Note: the PDK is modified. The flow below ran on IHP SG13G2 with a modified .lib file, in which the cells' delays, pin capacitances and power were randomly rescaled. The results are therefore not those of the original IHP SG13G2. The other PDK files (.lef, .gds, wire RC) are unchanged.

===== src/rtl/uart_rx_gen_if.sv =====
// Receiver-side bus of uart_rx_gen: serial line in, received word and status out.
interface uart_rx_gen_if;
    logic       RX;
    logic       DATA_ACK;
    logic [7:0] DATA;
    logic       DATA_VALID;
    logic       PARITY_ERR;
    logic       FRAME_ERR;
    logic       OVERRUN;
    logic       BUSY;

    // Line driver / word consumer side
    modport master (
        output RX,
        output DATA_ACK,
        input  DATA,
        input  DATA_VALID,
        input  PARITY_ERR,
        input  FRAME_ERR,
        input  OVERRUN,
        input  BUSY
    );

    // Receiver side
    modport slave (
        input  RX,
        input  DATA_ACK,
        output DATA,
        output DATA_VALID,
        output PARITY_ERR,
        output FRAME_ERR,
        output OVERRUN,
        output BUSY
    );
endinterface


===== src/rtl/uart_rx_gen.sv =====
// UART receiver with 16x oversampling, optional parity, break detection and
// a one-word holding register with acknowledge/overrun handling.
// Optional macro UART_RX_MAJORITY_VOTE_EN: bit value is the 2-of-3 vote of the
// samples at ticks 7, 8 and 9 instead of the single tick-8 sample.
module uart_rx_gen #(
    parameter int unsigned CLK_FREQ  = 50000000,
    parameter int unsigned BAUD      = 9600,
    parameter int unsigned DATA_BITS = 8,
    parameter int unsigned PARITY    = 1
) (
    input  logic          CLK50MHz,
    input  logic          RESET,
    uart_rx_gen_if.slave  bus
);

    localparam int unsigned DIV      = (CLK_FREQ + 8 * BAUD) / (16 * BAUD);
    localparam int unsigned DIV_W    = (DIV > 1) ? $clog2(DIV) : 1;
    localparam int unsigned PH_W     = 4;
    localparam int unsigned CNT_W    = 3;
    localparam int unsigned LAST_PH  = 15;
`ifdef UART_RX_MAJORITY_VOTE_EN
    localparam int unsigned DECIDE_PH = 9;
`else
    localparam int unsigned DECIDE_PH = 8;
`endif
    localparam logic PAR_ODD = (PARITY == 32'd2);

    typedef enum logic [2:0] {
        ST_IDLE,
        ST_START,
        ST_DATA,
        ST_PARITY,
        ST_STOP,
        ST_BREAK
    } state_t;

    state_t             state;
    state_t             state_next;
    logic [1:0]         rx_sync;
    logic               rx_s;
    logic               rx_prev;
    logic [DIV_W-1:0]   div_cnt;
    logic               tick;
    logic [PH_W-1:0]    phase;
    logic [CNT_W-1:0]   bit_cnt;
    logic [7:0]         shreg;
    logic               par_bit;
    logic               par_ok;
    logic               bit_val;
    logic               decide;
    logic               bit_end;
    logic               frame_start;
    logic               done_good;
    logic               done_perr;
    logic               done_ferr;
    logic [7:0]         data_q;
    logic               valid_q;
    logic               perr_q;
    logic               ferr_q;
    logic               ovr_q;
    logic               busy_q;

    assign rx_s = rx_sync[1];

    // Two-flop synchronizer plus one flop of history for falling-edge detection
    always_ff @(posedge CLK50MHz or negedge RESET) begin
        if (!RESET) begin
            rx_sync <= 2'b11;
            rx_prev <= 1'b1;
        end else begin
            rx_sync <= {rx_sync[0], bus.RX};
            rx_prev <= rx_s;
        end
    end

    // Free-running 16x baud tick generator
    always_ff @(posedge CLK50MHz or negedge RESET) begin
        if (!RESET) begin
            div_cnt <= '0;
        end else if (tick) begin
            div_cnt <= '0;
        end else begin
            div_cnt <= div_cnt + DIV_W'(1);
        end
    end

    assign tick    = (div_cnt == DIV_W'(DIV - 1));
    assign decide  = tick && (phase == PH_W'(DECIDE_PH));
    assign bit_end = tick && (phase == PH_W'(LAST_PH));
    assign par_ok  = (PARITY == 0) ? 1'b1 : (par_bit == ((^shreg) ^ PAR_ODD));

`ifdef UART_RX_MAJORITY_VOTE_EN
    logic s7;
    logic s8;

    // Early samples held for the vote taken at tick 9
    always_ff @(posedge CLK50MHz or negedge RESET) begin
        if (!RESET) begin
            s7 <= 1'b1;
            s8 <= 1'b1;
        end else if (tick) begin
            if (phase == PH_W'(7)) s7 <= rx_s;
            if (phase == PH_W'(8)) s8 <= rx_s;
        end
    end

    assign bit_val = (s7 & s8) | (s7 & rx_s) | (s8 & rx_s);
`else
    assign bit_val = rx_s;
`endif

    // State register
    always_ff @(posedge CLK50MHz or negedge RESET) begin
        if (!RESET) begin
            state <= ST_IDLE;
        end else begin
            state <= state_next;
        end
    end

    // Next-state logic
    always_comb begin
        state_next  = state;
        frame_start = 1'b0;
        case (state)
            ST_IDLE: begin
                if (rx_prev && !rx_s) begin
                    state_next  = ST_START;
                    frame_start = 1'b1;
                end
            end
            ST_START: begin
                if (decide && bit_val) begin
                    state_next = ST_IDLE;
                end else if (bit_end) begin
                    state_next = ST_DATA;
                end
            end
            ST_DATA: begin
                if (bit_end && (bit_cnt == CNT_W'(DATA_BITS - 1))) begin
                    state_next = (PARITY != 0) ? ST_PARITY : ST_STOP;
                end
            end
            ST_PARITY: begin
                if (bit_end) begin
                    state_next = ST_STOP;
                end
            end
            ST_STOP: begin
                if (decide) begin
                    state_next = bit_val ? ST_IDLE : ST_BREAK;
                end
            end
            ST_BREAK: begin
                if (rx_s) begin
                    state_next = ST_IDLE;
                end
            end
            default: state_next = ST_IDLE;
        endcase
    end

    // Bit timing, payload capture and end-of-frame verdict
    always_ff @(posedge CLK50MHz or negedge RESET) begin
        if (!RESET) begin
            phase     <= '0;
            bit_cnt   <= '0;
            shreg     <= '0;
            par_bit   <= 1'b0;
            done_good <= 1'b0;
            done_perr <= 1'b0;
            done_ferr <= 1'b0;
        end else begin
            done_good <= 1'b0;
            done_perr <= 1'b0;
            done_ferr <= 1'b0;
            if (frame_start) begin
                phase   <= '0;
                bit_cnt <= '0;
                shreg   <= '0;
            end else if (tick) begin
                phase <= phase + PH_W'(1);
            end
            if (decide) begin
                case (state)
                    ST_DATA:   shreg[bit_cnt] <= bit_val;
                    ST_PARITY: par_bit <= bit_val;
                    ST_STOP: begin
                        done_good <= bit_val & par_ok;
                        done_perr <= bit_val & ~par_ok;
                        done_ferr <= ~bit_val;
                    end
                    default: ;
                endcase
            end
            if (bit_end && (state == ST_DATA)) begin
                bit_cnt <= bit_cnt + CNT_W'(1);
            end
        end
    end

    // Holding register, acknowledge and status pulses (completion cycle)
    always_ff @(posedge CLK50MHz or negedge RESET) begin
        if (!RESET) begin
            data_q  <= '0;
            valid_q <= 1'b0;
            perr_q  <= 1'b0;
            ferr_q  <= 1'b0;
            ovr_q   <= 1'b0;
            busy_q  <= 1'b0;
        end else begin
            perr_q <= done_perr;
            ferr_q <= done_ferr;
            ovr_q  <= done_good & valid_q & ~bus.DATA_ACK;
            busy_q <= (state_next != ST_IDLE);
            if (done_good) begin
                data_q  <= shreg;
                valid_q <= 1'b1;
            end else if (bus.DATA_ACK) begin
                valid_q <= 1'b0;
            end
        end
    end

    assign bus.DATA       = data_q;
    assign bus.DATA_VALID = valid_q;
    assign bus.PARITY_ERR = perr_q;
    assign bus.FRAME_ERR  = ferr_q;
    assign bus.OVERRUN    = ovr_q;
    assign bus.BUSY       = busy_q;

endmodule

===== src/flat_wrapper.sv =====
// flat-port wrapper written by rule: the top's interface ports become plain ports
module uart_rx_gen_flat 
#(
    parameter int unsigned CLK_FREQ  = 50000000,
    parameter int unsigned BAUD      = 9600,
    parameter int unsigned DATA_BITS = 8,
    parameter int unsigned PARITY    = 1
)
  (CLK50MHz, RESET, bus_RX, bus_DATA_ACK, bus_DATA, bus_DATA_VALID, bus_PARITY_ERR, bus_FRAME_ERR, bus_OVERRUN, bus_BUSY);
  uart_rx_gen_if bus_i ();
  input  logic CLK50MHz;
  input  logic RESET;
  input wire logic [$bits(bus_i.RX)-1:0] bus_RX;
  input wire logic [$bits(bus_i.DATA_ACK)-1:0] bus_DATA_ACK;
  output wire logic [$bits(bus_i.DATA)-1:0] bus_DATA;
  output wire logic [$bits(bus_i.DATA_VALID)-1:0] bus_DATA_VALID;
  output wire logic [$bits(bus_i.PARITY_ERR)-1:0] bus_PARITY_ERR;
  output wire logic [$bits(bus_i.FRAME_ERR)-1:0] bus_FRAME_ERR;
  output wire logic [$bits(bus_i.OVERRUN)-1:0] bus_OVERRUN;
  output wire logic [$bits(bus_i.BUSY)-1:0] bus_BUSY;
  assign bus_i.RX = bus_RX;
  assign bus_i.DATA_ACK = bus_DATA_ACK;
  assign bus_DATA = bus_i.DATA;
  assign bus_DATA_VALID = bus_i.DATA_VALID;
  assign bus_PARITY_ERR = bus_i.PARITY_ERR;
  assign bus_FRAME_ERR = bus_i.FRAME_ERR;
  assign bus_OVERRUN = bus_i.OVERRUN;
  assign bus_BUSY = bus_i.BUSY;
  uart_rx_gen #(.CLK_FREQ(CLK_FREQ), .BAUD(BAUD), .DATA_BITS(DATA_BITS), .PARITY(PARITY)) u_core (.CLK50MHz(CLK50MHz), .RESET(RESET), .bus(bus_i));
endmodule

===== config.mk =====
export PLATFORM = ihp-sg13g2
export DESIGN_NAME = uart_rx_gen_flat
export DESIGN_NICKNAME = d
export VERILOG_FILES = /design/src/rtl/uart_rx_gen_if.sv /design/src/rtl/uart_rx_gen.sv /design/src/flat_wrapper.sv
export SDC_FILE = /design/constraint.sdc
export NUM_CORES = 1
export LEC_CHECK = 0
export BUFFER_PORTS_ARGS = -buffer_cell sg13g2_buf_2
export CAP_MARGIN = 20
export CELL_PAD_IN_SITES_DETAIL_PLACEMENT = 1
export CELL_PAD_IN_SITES_GLOBAL_PLACEMENT = 1
export CORE_MARGIN = 18
export CORE_UTILIZATION = 54
export CTS_BUF_LIST = sg13g2_buf_8
export DETAILED_ROUTE_END_ITERATION = 16
export GPL_ROUTABILITY_DRIVEN = 0
export LIB_FILES = /design/modified/sg13g2_stdcell_typ_1p20V_25C.lib
export PLACE_DENSITY_LB_ADDON = 0.1
export SKIP_LAST_GASP = 1
export SYNTH_ARGS = -nofsm -noshare
export SYNTH_HDL_FRONTEND = slang
export SYNTH_SLANG_ARGS = --single-unit
export TNS_END_PERCENT = 50

===== constraint.sdc =====
create_clock -name CLK50MHz -period 1.4 [get_ports CLK50MHz]
set_clock_uncertainty 0.2 [all_clocks]
set_input_delay 0.14 -clock CLK50MHz [delete_from_list [all_inputs] [get_ports CLK50MHz]]
set_output_delay 0.14 -clock CLK50MHz [all_outputs]
set_load 0.1 [all_outputs]

===== ihp-sg13g2_excerpts/config.mk =====
# Some lines of ihp-sg13g2/config.mk
# The design's config.mk overrides what is set with ?=.
export DONT_USE_CELLS += \
sg13g2_lgcp_1 \
sg13g2_sighold \
sg13g2_slgcp_1 \
sg13g2_dfrbp_2
export MIN_ROUTING_LAYER    ?= Metal2
export MAX_ROUTING_LAYER    ?= Metal5

===== ihp-sg13g2_excerpts/tech.lef =====
# Some lines of ihp-sg13g2/lef/sg13g2_tech.lef
LAYER Metal1
  TYPE ROUTING ;
  DIRECTION HORIZONTAL ;
  PITCH 0.42 ;
  WIDTH 0.16 ;
END Metal1
LAYER Metal2
  TYPE ROUTING ;
  DIRECTION VERTICAL ;
  PITCH 0.48 ;
  WIDTH 0.20 ;
END Metal2
LAYER Metal3
  TYPE ROUTING ;
  DIRECTION HORIZONTAL ;
  PITCH 0.42 ;
  WIDTH 0.20 ;
END Metal3
LAYER Metal4
  TYPE ROUTING ;
  DIRECTION VERTICAL ;
  PITCH 0.48 ;
  WIDTH 0.20 ;
END Metal4
LAYER Metal5
  TYPE ROUTING ;
  DIRECTION HORIZONTAL ;
  PITCH 0.42 ;
  WIDTH 0.20 ;
END Metal5
# Some lines of ihp-sg13g2/lef/sg13g2_stdcell.lef
SITE CoreSite
  CLASS CORE ;
  SIZE 0.48 BY 3.78 ;
END CoreSite

===== ihp-sg13g2_excerpts/setRC.tcl =====
# Some lines of ihp-sg13g2/setRC.tcl
# kohm/um and pF/um, for estimates until the routed wires are extracted.
set_layer_rc -layer Metal2 -resistance 2.53519E-03 -capacitance 1.69121E-04
set_layer_rc -layer Metal3 -resistance 1.54329E-03 -capacitance 1.82832E-04
set_layer_rc -layer Metal4 -resistance 6.31424E-04 -capacitance 1.66454E-04
set_layer_rc -layer Metal5 -resistance 6.84051E-04 -capacitance 8.57431E-05
set_wire_rc -signal -resistance 2.07259E-03 -capacitance 1.73072E-04
set_wire_rc -clock -resistance 2.48603E-03 -capacitance 1.44812E-04

===== ihp-sg13g2_excerpts/modified/cells.lib =====
/* Modified .lib (not the original IHP SG13G2 values) */
/* Excerpt of the modified library that the flow read. It holds, for a selection of cell families,
   the type with the most total area after synthesis (run 1). It also covers part of the worst setup
   path after layout (run 1). Delay tables are given for some arcs of that path, cut to the rows and
   columns near its slews and loads. Where several tables fit an arc's edges, the slowest sets its
   delay; tables that set no delay on this path are left out. The other tables are samples, cut to
   their first index points. Everything else is left out. */
/* /design/modified/sg13g2_stdcell_typ_1p20V_25C.lib (modified) */
library (sg13g2_stdcell_typ_1p20V_25C) {
  delay_model : table_lookup;
  capacitive_load_unit (1,pf);
  leakage_power_unit : "1pW";
  time_unit : "1ns";
  voltage_unit : "1V";
  nom_voltage : 1.2;
  power_lut_template (POWER_7x7ds1) {
    variable_1 : input_transition_time;
    variable_2 : total_output_net_capacitance;
  }
  lu_table_template (TIMING_DELAY_7x7ds1) {
    variable_1 : input_net_transition;
    variable_2 : total_output_net_capacitance;
  }
  power_lut_template (passive_POWER_7x1ds1) {
    variable_1 : input_transition_time;
  }
  cell (sg13g2_a21o_1) {
    area : 12.7008;
    pin (X) {
      direction : "output";
      function : "((A1*A2)+B1)";
      timing () {
        related_pin : "A2";
        timing_sense : positive_unate;
        timing_type : combinational;
        when : "!B1";
        cell_fall (TIMING_DELAY_7x7ds1) {
          index_1 ("0.0186, 0.0966, 0.174");
          index_2 ("0.001, 0.0234");
          values ( \
            "0.0884866, 0.145229", \
            "0.115988, 0.173309", \
            "0.135127, 0.193659" \
          );
        }
      }
    }
    pin (A1) {
      direction : "input";
      capacitance : 0.00217406;
    }
    pin (A2) {
      direction : "input";
      capacitance : 0.00224587;
    }
    pin (B1) {
      direction : "input";
      capacitance : 0.0021053;
    }
  }
  cell (sg13g2_a21oi_1) {
    area : 9.072;
    cell_leakage_power : 95.0159;
    pin (Y) {
      direction : "output";
      function : "!((A1*A2)+B1)";
    }
    pin (A1) {
      direction : "input";
      capacitance : 0.00241114;
    }
    pin (A2) {
      direction : "input";
      capacitance : 0.00243959;
    }
    pin (B1) {
      direction : "input";
      capacitance : 0.00230263;
    }
  }
  cell (sg13g2_and2_1) {
    area : 9.072;
    cell_leakage_power : 111.464;
    pin (X) {
      direction : "output";
      function : "(A*B)";
      timing () {
        related_pin : "A";
        timing_sense : positive_unate;
        timing_type : combinational;
        cell_rise (TIMING_DELAY_7x7ds1) {
          index_1 ("0.0186, 0.0966, 0.174");
          index_2 ("0.001, 0.0234, 0.039");
          values ( \
            "0.0497231, 0.101311, 0.134089", \
            "0.0738654, 0.126184, 0.158904", \
            "0.0897082, 0.142646, 0.175536" \
          );
        }
      }
    }
    pin (A) {
      direction : "input";
      capacitance : 0.00167809;
    }
    pin (B) {
      direction : "input";
      capacitance : 0.00167384;
    }
  }
  cell (sg13g2_buf_1) {
    area : 7.2576;
    cell_leakage_power : 45.23;
    pin (X) {
      direction : "output";
      function : "A";
      timing () {
        related_pin : "A";
        timing_sense : positive_unate;
        timing_type : combinational;
        cell_rise (TIMING_DELAY_7x7ds1) {
          index_1 ("0.0186, 0.0966, 0.174");
          index_2 ("0.001, 0.0234");
          values ( \
            "0.0308146, 0.0714953", \
            "0.0514441, 0.0925214", \
            "0.0643486, 0.105883" \
          );
        }
      }
    }
    pin (A) {
      direction : "input";
      capacitance : 0.00228602;
    }
  }
  cell (sg13g2_dfrbpq_1) {
    area : 48.9888;
    cell_leakage_power : 234.837;
    pin (Q) {
      direction : "output";
      function : "IQ";
      timing () {
        related_pin : "CLK";
        timing_sense : non_unate;
        timing_type : rising_edge;
        cell_fall (TIMING_DELAY_7x7ds1) {
          index_1 ("0.0186, 0.0966, 0.174");
          index_2 ("0.001, 0.0234");
          values ( \
            "0.0833139, 0.112924", \
            "0.103623, 0.133301", \
            "0.117276, 0.146938" \
          );
        }
      }
    }
    pin (CLK) {
      direction : "input";
      capacitance : 0.00204956;
      internal_power () {
        rise_power (passive_POWER_7x1ds1) {
          index_1 ("0.0186, 0.0966, 0.174");
          values ( \
            "0.00938978, 0.00906142, 0.00908386" \
          );
        }
      }
    }
    pin (D) {
      direction : "input";
      capacitance : 0.00105052;
    }
    pin (RESET_B) {
      direction : "input";
      capacitance : 0.00376413;
    }
    ff (IQ,IQN) {
      clear : "RESET_B'";
      clocked_on : "CLK";
      next_state : "D";
    }
  }
  cell (sg13g2_inv_1) {
    area : 5.4432;
    cell_leakage_power : 44.7323;
    pin (Y) {
      direction : "output";
      function : "!(A)";
      timing () {
        related_pin : "A";
        timing_sense : negative_unate;
        timing_type : combinational;
        cell_rise (TIMING_DELAY_7x7ds1) {
          index_1 ("0.0186, 0.0966");
          index_2 ("0.001, 0.0234");
          values ( \
            "0.0166574, 0.0687665", \
            "0.0322651, 0.103177" \
          );
        }
      }
    }
    pin (A) {
      direction : "input";
      capacitance : 0.00283878;
    }
  }
  cell (sg13g2_mux2_1) {
    area : 18.144;
    cell_leakage_power : 160.12;
    pin (X) {
      direction : "output";
      function : "(!S*A0)+(S*A1)";
      timing () {
        related_pin : "S";
        timing_sense : positive_unate;
        timing_type : combinational;
        when : "(!A0 * A1)";
        cell_fall (TIMING_DELAY_7x7ds1) {
          index_1 ("0.174, 0.3294, 0.6408");
          index_2 ("0.001, 0.0234");
          values ( \
            "0.117302, 0.166537", \
            "0.141927, 0.19363", \
            "0.176874, 0.233344" \
          );
        }
      }
      internal_power () {
        related_pin : "S";
        rise_power (POWER_7x7ds1) {
          index_1 ("0.0186, 0.0966, 0.174");
          index_2 ("0.001, 0.0234");
          values ( \
            "0.00771525, 0.00803876", \
            "0.00763762, 0.00794472", \
            "0.0076111, 0.00785802" \
          );
        }
      }
    }
    pin (A0) {
      direction : "input";
      capacitance : 0.00272494;
    }
    pin (A1) {
      direction : "input";
      capacitance : 0.00282692;
    }
    pin (S) {
      direction : "input";
      capacitance : 0.0049493;
    }
  }
  cell (sg13g2_nand2b_2) {
    area : 14.5152;
    pin (Y) {
      direction : "output";
      function : "!(!A_N*B)";
      timing () {
        related_pin : "A_N";
        timing_sense : positive_unate;
        timing_type : combinational;
        cell_fall (TIMING_DELAY_7x7ds1) {
          index_1 ("0.0186, 0.0966");
          index_2 ("0.001, 0.0468");
          values ( \
            "0.0690552, 0.154351", \
            "0.100357, 0.185837" \
          );
        }
      }
    }
    pin (A_N) {
      direction : "input";
      capacitance : 0.00169375;
    }
    pin (B) {
      direction : "input";
      capacitance : 0.00432406;
    }
  }
  cell (sg13g2_nand3_1) {
    area : 9.072;
    cell_leakage_power : 74.9789;
    pin (Y) {
      direction : "output";
      function : "!(A*B*C)";
    }
    pin (A) {
      direction : "input";
      capacitance : 0.00221742;
    }
    pin (B) {
      direction : "input";
      capacitance : 0.00231731;
    }
    pin (C) {
      direction : "input";
      capacitance : 0.00229396;
    }
  }
  cell (sg13g2_nor2_1) {
    area : 7.2576;
    cell_leakage_power : 61.3634;
    pin (Y) {
      direction : "output";
      function : "!(A+B)";
    }
    pin (A) {
      direction : "input";
      capacitance : 0.00282783;
    }
    pin (B) {
      direction : "input";
      capacitance : 0.00271473;
    }
  }
  cell (sg13g2_nor3_2) {
    area : 16.3296;
    pin (Y) {
      direction : "output";
      function : "!(A+B+C)";
      timing () {
        related_pin : "A";
        timing_sense : negative_unate;
        timing_type : combinational;
        cell_rise (TIMING_DELAY_7x7ds1) {
          index_1 ("0.0186, 0.0966, 0.174");
          index_2 ("0.001, 0.0468, 0.078");
          values ( \
            "0.0586491, 0.230591, 0.345936", \
            "0.0797079, 0.253572, 0.369335", \
            "0.092211, 0.271831, 0.387627" \
          );
        }
      }
    }
    pin (A) {
      direction : "input";
      capacitance : 0.00535651;
    }
    pin (B) {
      direction : "input";
      capacitance : 0.00534917;
    }
    pin (C) {
      direction : "input";
      capacitance : 0.00518182;
    }
  }
  cell (sg13g2_o21ai_1) {
    area : 9.072;
    cell_leakage_power : 58.2544;
    pin (Y) {
      direction : "output";
      function : "!((A1+A2)*B1)";
      timing () {
        related_pin : "A1";
        timing_sense : negative_unate;
        timing_type : combinational;
        cell_rise (TIMING_DELAY_7x7ds1) {
          index_1 ("0.0186, 0.0966, 0.174");
          index_2 ("0.001, 0.0234, 0.039");
          values ( \
            "0.0367628, 0.122995, 0.182041", \
            "0.0524416, 0.140818, 0.20002", \
            "0.0626362, 0.156071, 0.215489" \
          );
        }
      }
    }
    pin (A1) {
      direction : "input";
      capacitance : 0.00259609;
    }
    pin (A2) {
      direction : "input";
      capacitance : 0.00257226;
    }
    pin (B1) {
      direction : "input";
      capacitance : 0.00247142;
    }
  }
  cell (sg13g2_or2_1) {
    area : 9.072;
    cell_leakage_power : 59.7454;
    pin (X) {
      direction : "output";
      function : "(A+B)";
      timing () {
        related_pin : "A";
        timing_sense : positive_unate;
        timing_type : combinational;
        cell_rise (TIMING_DELAY_7x7ds1) {
          index_1 ("0.0186, 0.0966, 0.174");
          index_2 ("0.001, 0.0234");
          values ( \
            "0.0428387, 0.0929792", \
            "0.0710831, 0.121621", \
            "0.0892977, 0.140497" \
          );
        }
      }
    }
    pin (A) {
      direction : "input";
      capacitance : 0.00195031;
    }
    pin (B) {
      direction : "input";
      capacitance : 0.00181472;
    }
  }
  cell (sg13g2_xnor2_1) {
    area : 14.5152;
    cell_leakage_power : 95.4358;
    pin (Y) {
      direction : "output";
      function : "!(A^B)";
      timing () {
        related_pin : "A";
        timing_sense : non_unate;
        timing_type : combinational;
        cell_rise (TIMING_DELAY_7x7ds1) {
          index_1 ("0.0186, 0.0966, 0.174");
          index_2 ("0.001, 0.0234, 0.039");
          values ( \
            "0.0288299, 0.0987999, 0.146464", \
            "0.043427, 0.115849, 0.163706", \
            "0.052495, 0.130575, 0.178845" \
          );
        }
      }
      internal_power () {
        related_pin : "B";
        rise_power (POWER_7x7ds1) {
          index_1 ("0.0186, 0.0966, 0.174");
          index_2 ("0.001, 0.0234");
          values ( \
            "0.0108979, 0.0108526", \
            "0.0104359, 0.0106519", \
            "0.0104436, 0.010671" \
          );
        }
      }
    }
    pin (A) {
      direction : "input";
      capacitance : 0.00517205;
    }
    pin (B) {
      direction : "input";
      capacitance : 0.00468125;
    }
  }
}

# results with the modified .lib
---- Use of the excerpt's cells after synthesis (run 1) ----
instances and area
  library cell                   count  area (µm²)
  dfrbpq_1                       47     2,302.5
  xnor2_1                        17     246.8
  mux2_1                         12     217.7
  nand3_1                        18     163.3
  o21ai_1                        14     127.0
  nor2_1                         14     101.6
  and2_1                         9      81.6
  inv_1                          11     59.9
  buf_1                          8      58.1
  a21oi_1                        3      27.2
  or2_1                          2      18.1
  nor3_2                         1      16.3
  nand2b_2                       1      14.5
  a21o_1                         1      12.7
  types not in the excerpt (14)  45     477.2
  all cells                      203    3,924.5

---- Slew, load and delay along the final worst setup path (run 1) ----
Extracted parasitics: loads include the wires, and delays are computed at the effective capacitance, not at the whole load.
start of the path
  path type ............................... register to register
  clock arrival at the launching flip-flop .. 0.0995 ns
arcs
  library cell  pins    edge in and out  wire delay to the input (ns)  input transition (ns)  load capacitance (pF)  arc delay (ns)  output arrival (ns)
  dfrbpq_1      CLK->Q  rise->fall       0.0000                        0.0161                 0.0161                 0.1025          0.2020
  nand2b_2      A_N->Y  fall->fall       0.0002                        0.0311                 0.0163                 0.1025          0.3047
  nor3_2        A->Y    fall->rise       0.0002                        0.0512                 0.0267                 0.1639          0.4688
  nand4_1       B->Y    rise->fall       0.0006                        0.1650                 0.0281                 0.2828          0.7522
  mux2_1        S->X    fall->fall       0.0004                        0.2723                 0.0031                 0.1377          0.8904
  a21o_1        A2->X   fall->fall       0.0000                        0.0314                 0.0026                 0.0970          0.9874
end of the path
  arrival time ............................ 0.9874 ns
  data required time ...................... 1.2387 ns
  slack ................................... 0.2513 ns

# results with the modified .lib
==> metrics.md, run 1 <==
| Metric | Value |
|---|---|
| Number of buffers created by CTS | `9` |
| Slew @ Worst Pin | `approximately 320 ps` |
| Startpoint type of the worst setup path | `register` |
| H-tree depth | `3` |
| Die X-Extent | `around 120 um` |
| Setup Viol. Count Final | `0` |
| Die Area | `~15000 sq um` |
| CP Max Fanout | `6` |
| CP Cell Sequence | `nand2b_2, nor3_2, nand4_1, mux2_1, a21o_1` |
| Sequential area share after synthesis | `0.5867` |
| Max-fanout violation count | `0` |
| Relative slew slack | `0.8741` |
| Highest clock rate | `870.6 MHz` |
| Top cell type's share of synthesized area | `0.5867` |
| Clk slew on worst S/H paths | `around 20 ps` |
| Dpl cells | `223` |
| Initial core utilization | `0.5555` |
| Top-count cell post-synth | `dfrbpq_1` |
| Input/output buffers | `16` |
| Post-CTS Setup Inserts | `0` |
| Leak | `around 0.075 uW` |
| Buf/Inv on CP | `0` |
| PD cells | `approximately 460 nW/um^2` |
| Max_cap viols | `0` |
| Area leader, netlist | `dfrbpq_1` |
| Post-Layout Cell Count | `roughly 270` |
| #FFs+latches synth | `47` |
| Fin area | `between 4000 and 5000 sq um` |
| Tap cells | `0` |
| WL/cell | `about 28 um` |
| Root buffer cell | `buf_8` |
| Cell Area, Synth | `just under 4000 sq um` |
| Post-route ant nets | `0` |
| Fin Setup TNS | `0 ps` |
| CP max stage cell | `nand4_1` |
| Syn_area_per_cell | `19.33 sq um` |
| DR vias | `between 1500 and 2000` |
| CP delay by family, top | `simple AND/OR/NAND/NOR gates` |
| Final Slew Violations | `0` |
| Post-cts sizing count | `0` |
| Total GRT Usage | `0.07704` |
| Skew-Pair Late Insertion Delay | `100 ps` |
| Yosys warns | `1` |
| DP Wirelength | `approximately 4700 um` |
| Initial antenna violation count | `0` |
| Largest cells by area after synthesis | `dfrbpq_1 (59%), xnor2_1 (6.3%), mux2_1 (5.5%)` |
| Top Ports | `17` |
| Critical Path Max Stage Delay | `280 ps` |
| Clk sinks | `47` |
| Top_reg_cell synth | `dfrbpq_1` |
| Status | `finished clean` |
| Synthesized net count | `207` |
| Worst vdd rail ir drop | `5.382 mV` |
| Final period util | `0.8205` |
| Drt first-iter violations | `104` |
| Vias per cell | `6.554` |
| WP data required | `~1200 ps` |
| First-pass GRT wire length | `between 10000 and 15000 um` |
| Fin crit period | `1149 ps` |
| Crit path arrival time | `990 ps` |
| Fillers | `a little over 400` |
| Endpoint class of the critical path | `register` |
| Std-Cell Rows | `22` |
| Worst Hold Class | `reg2reg` |
| Synthesis-to-layout area growth | `25.70%` |
| CTS max path bufs | `2` |
| Crit Path Category | `reg2reg` |
| Drt first pass iters | `4` |
| Vias in the first global route | `approximately 1800` |
| Post-detailed-placement cell area | `around 4100 sq um` |
| DRC viols | `0` |
| Pin count of the biggest net entering global routing | `9` |
| Core ar. | `between 7000 and 8000 sq um` |
| Nets | `~280` |
| GRT overflow | `0` |
| Fraction of layout cells with a size suffix above 1 | `0.1070` |
| CTS Hold Bufs | `38` |
| Distinct cells, synth | `28` |
| RSZ-0062 raised after global routing | `false` |
| Die Span Y | `about 120 um` |
| N_diodes | `0` |
| TritonCTS clock tree | `built` |
| Most frequent cells after synthesis | `dfrbpq_1 (47), nand3_1 (18), xnor2_1 (17), nor2_1 (14), o21ai_1 (14)` |
| Final WL | `7662 um` |
| Syn Inst Count | `between 200 and 250` |
| Final Hold Fails | `0` |
## placed cells by master (no fill, tap or decap), types with 2 or more instances in the layout
cell type / Yosys / layout
dfrbpq_1: 47 / 47
a21oi_1: 3 / 3
nand3_1: 18 / 18
buf_2: 2 / 16
nand2b_1: 3 / 3
nor2b_1: 3 / 3
o21ai_1: 14 / 14
dlygate4sd3_1: 0 / 38
or2_1: 2 / 2
buf_1: 8 / 14
xnor2_1: 17 / 17
mux2_1: 12 / 12
xor2_1: 4 / 4
nand4_1: 12 / 12
nor4_1: 3 / 3
buf_8: 0 / 9
and2_1: 9 / 9
nand2_1: 7 / 7
nor2_1: 14 / 14
nor3_1: 5 / 5
inv_1: 11 / 12
## per-layer routing
layer | track usage | part of all wire | up-vias | wire length [um]
Metal2 | 0.2181 | 0.59 | 864 | 4508
Metal4 | 0.003581 | 0.029 | 0 | 221
Metal3 | 0.1011 | 0.38 | 38 | 2932
Metal5 | 0 | 0 | - | 0
Metal1 | - | - | 874 | -
## area by class of cell
| cell class | count | area [sq um] | share of cell area |
|---|---|---|---|
| Clock buffer | 9 | 212.3 | 0.04303 |
| Clock inverter | 1 | 5.443 | 0.001103 |
| Inverter | 11 | 59.88 | 0.01214 |
| Multi-Input combinational cell | 135 | 1486 | 0.3012 |
| Sequential cell | 47 | 2302 | 0.4667 |
| Timing Repair Buffer | 68 | 867.3 | 0.1758 |
## registers in the layout (all words and copies together), names as in the netlist
register,flops
u_core.div_cnt,9
u_core.bus.DATA,8
u_core.shreg,8
u_core.phase,4
u_core.bit_cnt,3
u_core.state,3
u_core.rx_sync,2
u_core.bus.BUSY,1
u_core.bus.DATA_VALID,1
u_core.bus.FRAME_ERR,1
u_core.bus.OVERRUN,1
u_core.bus.PARITY_ERR,1
u_core.done_ferr,1
u_core.done_good,1
u_core.done_perr,1
u_core.par_bit,1
u_core.rx_prev,1
## path summary, 6_finish.rpt
path | start | endpoint | slack [ps] | cells past startpoint
setup / recovery | u_core.div_cnt[1]$_DFF_PN0_ | u_core.bit_cnt[1]$_DFFE_PN0P_ | 250 | 5
hold / removal | u_core.phase[3]$_DFFE_PN0P_ | u_core.phase[3]$_DFFE_PN0P_ | 2 | 2
setup reg to reg | u_core.div_cnt[1]$_DFF_PN0_ | u_core.bit_cnt[1]$_DFFE_PN0P_ | 250 | 5
hold reg to reg | u_core.phase[3]$_DFFE_PN0P_ | u_core.phase[3]$_DFFE_PN0P_ | 2 | 2
max in group asynchronous | RESET | u_core.bus.DATA[5]$_DFFE_PN0P_ | 500 | 5
min in group asynchronous | RESET | u_core.phase[3]$_DFFE_PN0P_ | 180 | 2
## report_power, final
| part | internal, uW | switching [uW] |
|---|---|---|
| clock | 357 | 288 |
| sequential | 1540 | 5.09 |
| combinational | 20.4 | 42.8 |
## worst register-to-register path, stage delays in order (launching register included)
cell and delay, ps:
dfrbpq_1 100, nand2b_2 100, nor3_2 160, nand4_1 280
mux2_1 140, a21o_1 100
## metrics by stage
stage          setup slack (ps)    util  power (uW)  hold WS (ps)
4_1_cts                   264.2  0.6983        2274         2.441
3_5_place_dp              272.7  0.5796        1614        -102.1
3_3_place_gp              328.1  0.5796        1612        -102.4
2_1_floorplan             484.8       -        1586        -102.7
6_report                  251.3  0.6983        2258         1.678
5_1_grt                   177.8  0.6983        2342         13.74
## cell families (layout without fill, tap and decap cells)
family                    Yosys count  in the layout  share of synthesized area
buffers and inverters              21             89                    0.03467
AOI/OAI and AO/OA                  19             19                    0.04623
muxes                              12             12                    0.05548
and+or+nand+nor                    83             83                     0.1993
xor gates and xnor gates           21             21                    0.07767
DFF                                47             47                     0.5867
Note: power is estimated with default switching activity, not from simulation.
==> run 2, diff against run 1 <==
Settings changed: CORE_UTILIZATION 54 to 45.
Clock period 1.4 ns to 1.05 ns, I/O delays scaled along.
# results with the modified .lib
==> run 2 against run 1 <==
- sequential share of layout area decreased by 0.56 points
- final area increased by 1.2%
- hold slack got worse by 1.0 ps
- critical path type unchanged
- count of clock-buffer cells in the layout unchanged
- combinational power increased by 33%
- sequential cell count unchanged
- first-iteration DRC count increased by 9.6%
- register-to-register slack got worse by 180 ps
- routed wire length decreased by 10%
- non-clock buffer count increased by 7
- sequential power increased by 34%
- largest power group unchanged
- critical path depth increased by 1
==> metrics.md, run 2 (synthesized netlist as in run 1, its figures left out) <==
| Metric | Value |
|---|---|
| Final period util | `0.9330 (+0.1126)` |
| WP data required | `890 ps (-350 ps)` |
| Std-Cell Rows | `24 (+9.1%)` |
| Worst vdd rail ir drop | `6.008 mV (+12%)` |
| Total GRT Usage | `0.06340 (-0.01363)` |
| Endpoint class of the critical path | `register` |
| DRC viols | `0 (unchanged)` |
| Status | `finished clean` |
| Pin count of the biggest net entering global routing | `9 (unchanged)` |
| Dpl cells | `228 (+2.2%)` |
| Vias per cell | `5.960 (-9.0%)` |
| CTS max path bufs | `2 (unchanged)` |
| Hold slack | `0.6420 ps (-1.036 ps)` |
| Slew @ Worst Pin | `217.6 ps (-98.18 ps)` |
| Metal3 wire length | `2586 um (-12%)` |
| Power Total | `3012 uW (+33%)` |
| Initial core utilization | `0.4646 (-0.09091)` |
| Top Ports | `17 (unchanged)` |
| Relative slew slack | `0.9132 (+0.03915)` |
| Final Hold Fails | `0 (unchanged)` |
| Post-route ant nets | `0 (unchanged)` |
| Fin crit period | `979.7 ps (-169.0 ps)` |
| Register area | `2302 sq um (unchanged)` |
| Clk slew on worst S/H paths | `20 ps (about the same)` |
| Fillers | `527 (+31%)` |
| Drt first-iter violations | `114 (+9.6%)` |
| Die Area | `16740 sq um (+14%)` |
| Fin Setup TNS | `0 ps (unchanged)` |
| Highest clock rate | `1021 MHz (+17%)` |
| Root buffer cell | `buf_8` |
| Final WL | `6877 um (-10%)` |
| N_diodes | `0 (unchanged)` |
| WL/cell | `24.74 um (-13%)` |
| DP Wirelength | `4751 um (+0.89%)` |
| Final Slew Violations | `0 (unchanged)` |
| Clk sinks | `47 (unchanged)` |
| Core ar. | `8448 sq um (+20%)` |
| Nets | `283 (+2.5%)` |
| Fraction of layout cells with a size suffix above 1 | `0.1115 (+0.004500)` |
| Drt first pass iters | `4 (unchanged)` |
| Skew-Pair Late Insertion Delay | `100 ps (about the same)` |
| Most common cell after layout, fill and taps aside | `dfrbpq_1` |
| Top reg by flops | `u_core.div_cnt` |
| Commonest non-fill, non-tap cells in the layout | `dfrbpq_1 (47), dlygate4sd3_1 (38), buf_1 (20), nand3_1 (18)` |
| Startpoint type of the worst setup path | `register` |
| WL Metal4 | `114 um (-48%)` |
| Max reg flops | `9 (unchanged)` |
| Max_cap viols | `0 (unchanged)` |
| RSZ-0062 raised after global routing | `true` |
| Setup Viol. Count Final | `0 (unchanged)` |
| PD cells | `603.3 nW/um^2 (+32%)` |
| Synthesis-to-layout area growth | `27.23%` |
| Crit path arrival time | `820 ps (-170 ps)` |
| Vias in the first global route | `1785 (-3.0%)` |
| Die X-Extent | `129.4 um (+6.7%)` |
| Initial antenna violation count | `0 (unchanged)` |
| CP Max Fanout | `8 (+2)` |
| Leak | `0.1180 uW (+57%)` |
| Post-Layout Cell Count | `278 (+2.6%)` |
| Number of buffers created by CTS | `9 (unchanged)` |
| First-pass GRT wire length | `11400 um (-6.9%)` |
| Crit Path Category | `reg2reg` |
| Metal2 WL | `4176 um (-7.4%)` |
| Multi-input logic area | `1493 sq um (+0.49%)` |
| DR vias | `1657 (-6.7%)` |
| Tap cells | `0 (unchanged)` |
| Final core utilization | `0.5911 (-0.1072)` |
| GRT overflow | `0 (unchanged)` |
| Max-fanout violation count | `0 (unchanged)` |
| H-tree depth | `3 (unchanged)` |
| TritonCTS clock tree | `built` |
| Die Span Y | `129.4 um (+6.7%)` |
| Input/output buffers | `16 (unchanged)` |
| Worst Hold Class | `reg2reg` |
[run 2: cell count changes in the layout (fill, tap and decap cells not counted)]
cell and delta:
nor3_1 -1, nor3_2 +1, buf_1 +6, buf_2 +1
[run 2: per-stage QoR]
stage	area (sq um)	worst slack, ps
floorplan	3925	134.8
global placement	4133	110.7
detailed placement	4133	63.78
CTS	4971	53.52
global route	4993	-19.47
finish	4993	70.30
[run 2: layout make-up]
type                    instances  area share
clock inverters                 1    0.001090
inverters                      11     0.01199
multi-input cells             135      0.2991
flip-flops and latches         47      0.4611
clock buffers                   9     0.04251
repair buffers                 75      0.1842
[run 2: final timing paths]
kind | startpoint | to | cells past startpoint | slack [ps]
min | u_core.phase[3]$_DFFE_PN0P_ | u_core.phase[3]$_DFFE_PN0P_ | 2 | 0.6
max reg2reg | u_core.phase[0]$_DFFE_PN0P_ | u_core.shreg[5]$_DFF_PN0_ | 6 | 70
min reg2reg | u_core.phase[3]$_DFFE_PN0P_ | u_core.phase[3]$_DFFE_PN0P_ | 2 | 0.6
max in group asynchronous | RESET | u_core.bus.DATA[6]$_DFFE_PN0P_ | 4 | 250
max | u_core.phase[0]$_DFFE_PN0P_ | u_core.shreg[5]$_DFF_PN0_ | 6 | 70
min in group asynchronous | RESET | u_core.rx_sync[0]$_DFF_PN1_ | 2 | 140
[run 2: where the power goes]
group | internal [uW] | total (uW) | switching, uW
clock network | 476 | 861 | 385
logic | 27.5 | 84.5 | 57.0
registers | 2060 | 2070 | 6.91
total | 2560 | 3010 | 449
[run 2: what timing repair did]
action / CTS / global route
hold buffers: 38 / 0
endpoints found under the setup margin: 0 / 8
resized for setup: 0 / 1
hold endpoints to repair: 40 / 0
setup buffers: 0 / 2
[run 2: metal layers]
metal   vias up  share of wire  track usage
Metal5        -              0            0
Metal4        0          0.017    0.0008611
Metal3       22           0.38      0.07981
Metal2      736           0.61       0.1863
Metal1      899              -            -
[run 2: critical path, cell delays in order (launching register included)]
cell      delay [ps]
dfrbpq_1         110
nor4_1           200
buf_1             90
buf_1             80
nand4_1          140
nand3_1           70
o21ai_1           20
==> run 3, diff against run 2 <==
Settings changed: ABC_CLOCK_PERIOD_IN_PS set to 1050, PLACE_DENSITY_LB_ADDON 0.1 to 0.08.
# results with the modified .lib
==> run 3 against run 2 <==
- sequential power is essentially flat
- power up 0.26%
- global-route usage shrank 0.056 points
- sequential cell count stayed put
- non-clock buffer count increased by 1
- routed wire length rose by 3.4%
- clock power up 0.7%
==> metrics.md, run 3 (synthesized netlist as in run 1, its figures left out) <==
| Metric | Value |
|---|---|
| DP Wirelength | `4733 um (-0.39%)` |
| Max reg flops | `9 (unchanged)` |
| Skew-Pair Late Insertion Delay | `100 ps (about the same)` |
| CP Max Fanout | `5 (-3)` |
| Synthesis-to-layout area growth | `27.32% (about the same)` |
| Final WL | `7113 um (+3.4%)` |
| Critical Path Max Stage Delay | `120 ps (-80 ps)` |
| WP data required | `890 ps (about the same)` |
| Worst Hold Class | `reg2reg` |
| Reg2reg path depth | `7 (+1)` |
| Die Area | `16740 sq um (unchanged)` |
| Critical path depth in cells | `7 (+1)` |
| DRC viols | `0 (unchanged)` |
| Final Hold Fails | `0 (unchanged)` |
| H-tree depth | `3 (unchanged)` |
| Hold slack | `1.838 ps (+1.196 ps)` |
| Drt first pass iters | `4 (unchanged)` |
| Power Total | `3020 uW (+0.26%)` |
| Final period util | `0.9377 (+0.004644)` |
| Dpl cells | `230 (+0.88%)` |
| CP Cell Sequence | `nand3b_1, nor4_2, buf_1, buf_1, nand4_1, nand3_1, o21ai_1` |
| Crit path capture | `u_core.shreg[7]$_DFF_PN0_` |
| Setup Viol. Count Final | `0 (unchanged)` |
| Pin count of the biggest net entering global routing | `9 (unchanged)` |
| Reg-to-reg endpoint | `u_core.shreg[7]$_DFF_PN0_` |
| Initial core utilization | `0.4646 (unchanged)` |
| Number of buffers created by CTS | `9 (unchanged)` |
| Relative slew slack | `0.9198 (+0.006633)` |
| Fin Setup TNS | `0 ps (unchanged)` |
| WL/cell | `25.49 um (+3.1%)` |
| Initial antenna violation count | `0 (unchanged)` |
| Fillers | `528 (+0.19%)` |
| Buf/Inv on CP | `2 (unchanged)` |
| Post-route ant nets | `0 (unchanged)` |
| Post-Layout Cell Count | `279 (+0.36%)` |
| Max-fanout violation count | `0 (unchanged)` |
| Input/output buffers | `16 (unchanged)` |
| Std-Cell Rows | `24 (unchanged)` |
| Leak | `0.1175 uW (-0.42%)` |
| Root buffer cell | `buf_8` |
| R2R Setup Slk | `70 ps (about the same)` |
| Final Slew Violations | `0 (unchanged)` |
| Vias in the first global route | `1810 (+1.4%)` |
| DR vias | `1769 (+6.8%)` |
| Total GRT Usage | `0.06284 (-0.0005617)` |
| CP max stage cell | `nand3b_1` |
| Die X-Extent | `129.4 um (unchanged)` |
| PD cells | `604.4 nW/um^2 (+0.19%)` |
| Status | `finished clean` |
| Clk slew on worst S/H paths | `20 ps (about the same)` |
| First-pass GRT wire length | `11300 um (-0.82%)` |
| Worst vdd rail ir drop | `3.616 mV (-40%)` |
| Reg2reg start | `u_core.div_cnt[2]$_DFF_PN0_` |
| Top reg by flops | `u_core.div_cnt` |
| RSZ-0062 raised after global routing | `true` |
| Nets | `284 (+0.35%)` |
| Startpoint type of the worst setup path | `register` |
| Drt first-iter violations | `77 (-32%)` |
| Crit Path Category | `reg2reg` |
| Max_cap viols | `0 (unchanged)` |
| Fin crit period | `984.6 ps (+4.876 ps)` |
| N_diodes | `0 (unchanged)` |
| Core ar. | `8448 sq um (unchanged)` |
| Fraction of layout cells with a size suffix above 1 | `0.1111 (-0.0003997)` |
| Die Span Y | `129.4 um (unchanged)` |
| Crit path arrival time | `820 ps (about the same)` |
| Worst Setup SP | `u_core.div_cnt[2]$_DFF_PN0_` |
| Most common cell after layout, fill and taps aside | `dfrbpq_1` |
| CP delay by family, top | `simple AND/OR/NAND/NOR gates` |
| GRT overflow | `0 (unchanged)` |
| Commonest non-fill, non-tap cells in the layout | `dfrbpq_1 (47), dlygate4sd3_1 (37), buf_1 (22), nand3_1 (18), xnor2_1 (17)` |
| Highest clock rate | `1016 MHz (-0.49%)` |
| Endpoint class of the critical path | `register` |
| Clk sinks | `47 (unchanged)` |
| Vias per cell | `6.341 (+6.4%)` |
| CTS max path bufs | `2 (unchanged)` |
| Hold Path Stages | `2 (unchanged)` |
| Tap cells | `0 (unchanged)` |
| Slew @ Worst Pin | `201.0 ps (-16.63 ps)` |
| TritonCTS clock tree | `built` |
| CP dominant cell by count | `buf_1` |
| Top Ports | `17 (unchanged)` |
==> run 3: cell types whose count changed in the layout (fill, tap and decap cells not counted) <==
cell / change
buf_1: +2
buf_2: -1
buf_4: +1
dlygate4sd3_1: -1
==> run 3: worst min path at each step <==
stage,start,to
2_1_floorplan,u_core.done_ferr$_DFF_PN0_,u_core.bus.FRAME_ERR$_DFF_PN0_
6_report,u_core.phase[3]$_DFFE_PN0P_,u_core.phase[3]$_DFFE_PN0P_
3_5_place_dp,u_core.done_ferr$_DFF_PN0_,u_core.bus.FRAME_ERR$_DFF_PN0_
3_3_place_gp,u_core.done_ferr$_DFF_PN0_,u_core.bus.FRAME_ERR$_DFF_PN0_
4_1_cts,u_core.phase[3]$_DFFE_PN0P_,u_core.phase[3]$_DFFE_PN0P_
5_1_grt,u_core.phase[3]$_DFFE_PN0P_,u_core.phase[3]$_DFFE_PN0P_
==> run 3: layout make-up <==
type / count / area, sq um / share of cell area
Inverter: 11 / 59.88 / 0.01198
Timing Repair Buffer: 76 / 923.5 / 0.1848
Clock inverter: 1 / 5.443 / 0.001089
Sequential cell: 47 / 2302 / 0.4608
Multi-Input combinational cell: 135 / 1493 / 0.2988
Clock buffer: 9 / 212.3 / 0.04248
==> run 3: metrics by stage <==
stage                     instance area, sq um  utilization  setup slack, ps
final                                     4997       0.5915            65.43
after global routing                      4997       0.5915           -9.766
after CTS                                 4975       0.5889            60.65
after detailed placement                  4153       0.4916            80.69
after global placement                    4153       0.4916            106.5
after floorplan                           3925            -            134.8
==> run 3: where the power goes <==
group          total, uW  switching (uW)  internal, uW
Clock                867             390           476
Combinational       83.9            55.4          28.5
Sequential          2070            9.89          2060
==> run 3: repair_timing <==
item | in CTS | in global routing
hold endpoints to repair | 35 | 0
resized for setup | 0 | 1
setup buffers | 0 | 2
setup endpoints to repair | 0 | 7
hold buffers | 37 | 0
==> run 3: tightest hold or removal path, delay by kind of cell (launching register included) <==
kind / cells / cell delay [ps]
flip-flops: 1 / 100
XOR/XNOR: 1 / 30
AND/OR/NAND/NOR: 1 / 50
==> run 3: per-layer routing <==
metal / wire [um] / GRT usage / share of wire / vias to the layer above
Metal1: - / - / - / 890
Metal2: 4118 / 0.1785 / 0.58 / 833
Metal3: 2731 / 0.08200 / 0.38 / 46
Metal4: 263 / 0.003157 / 0.037 / 0
Metal5: 0 / 0 / 0 / -
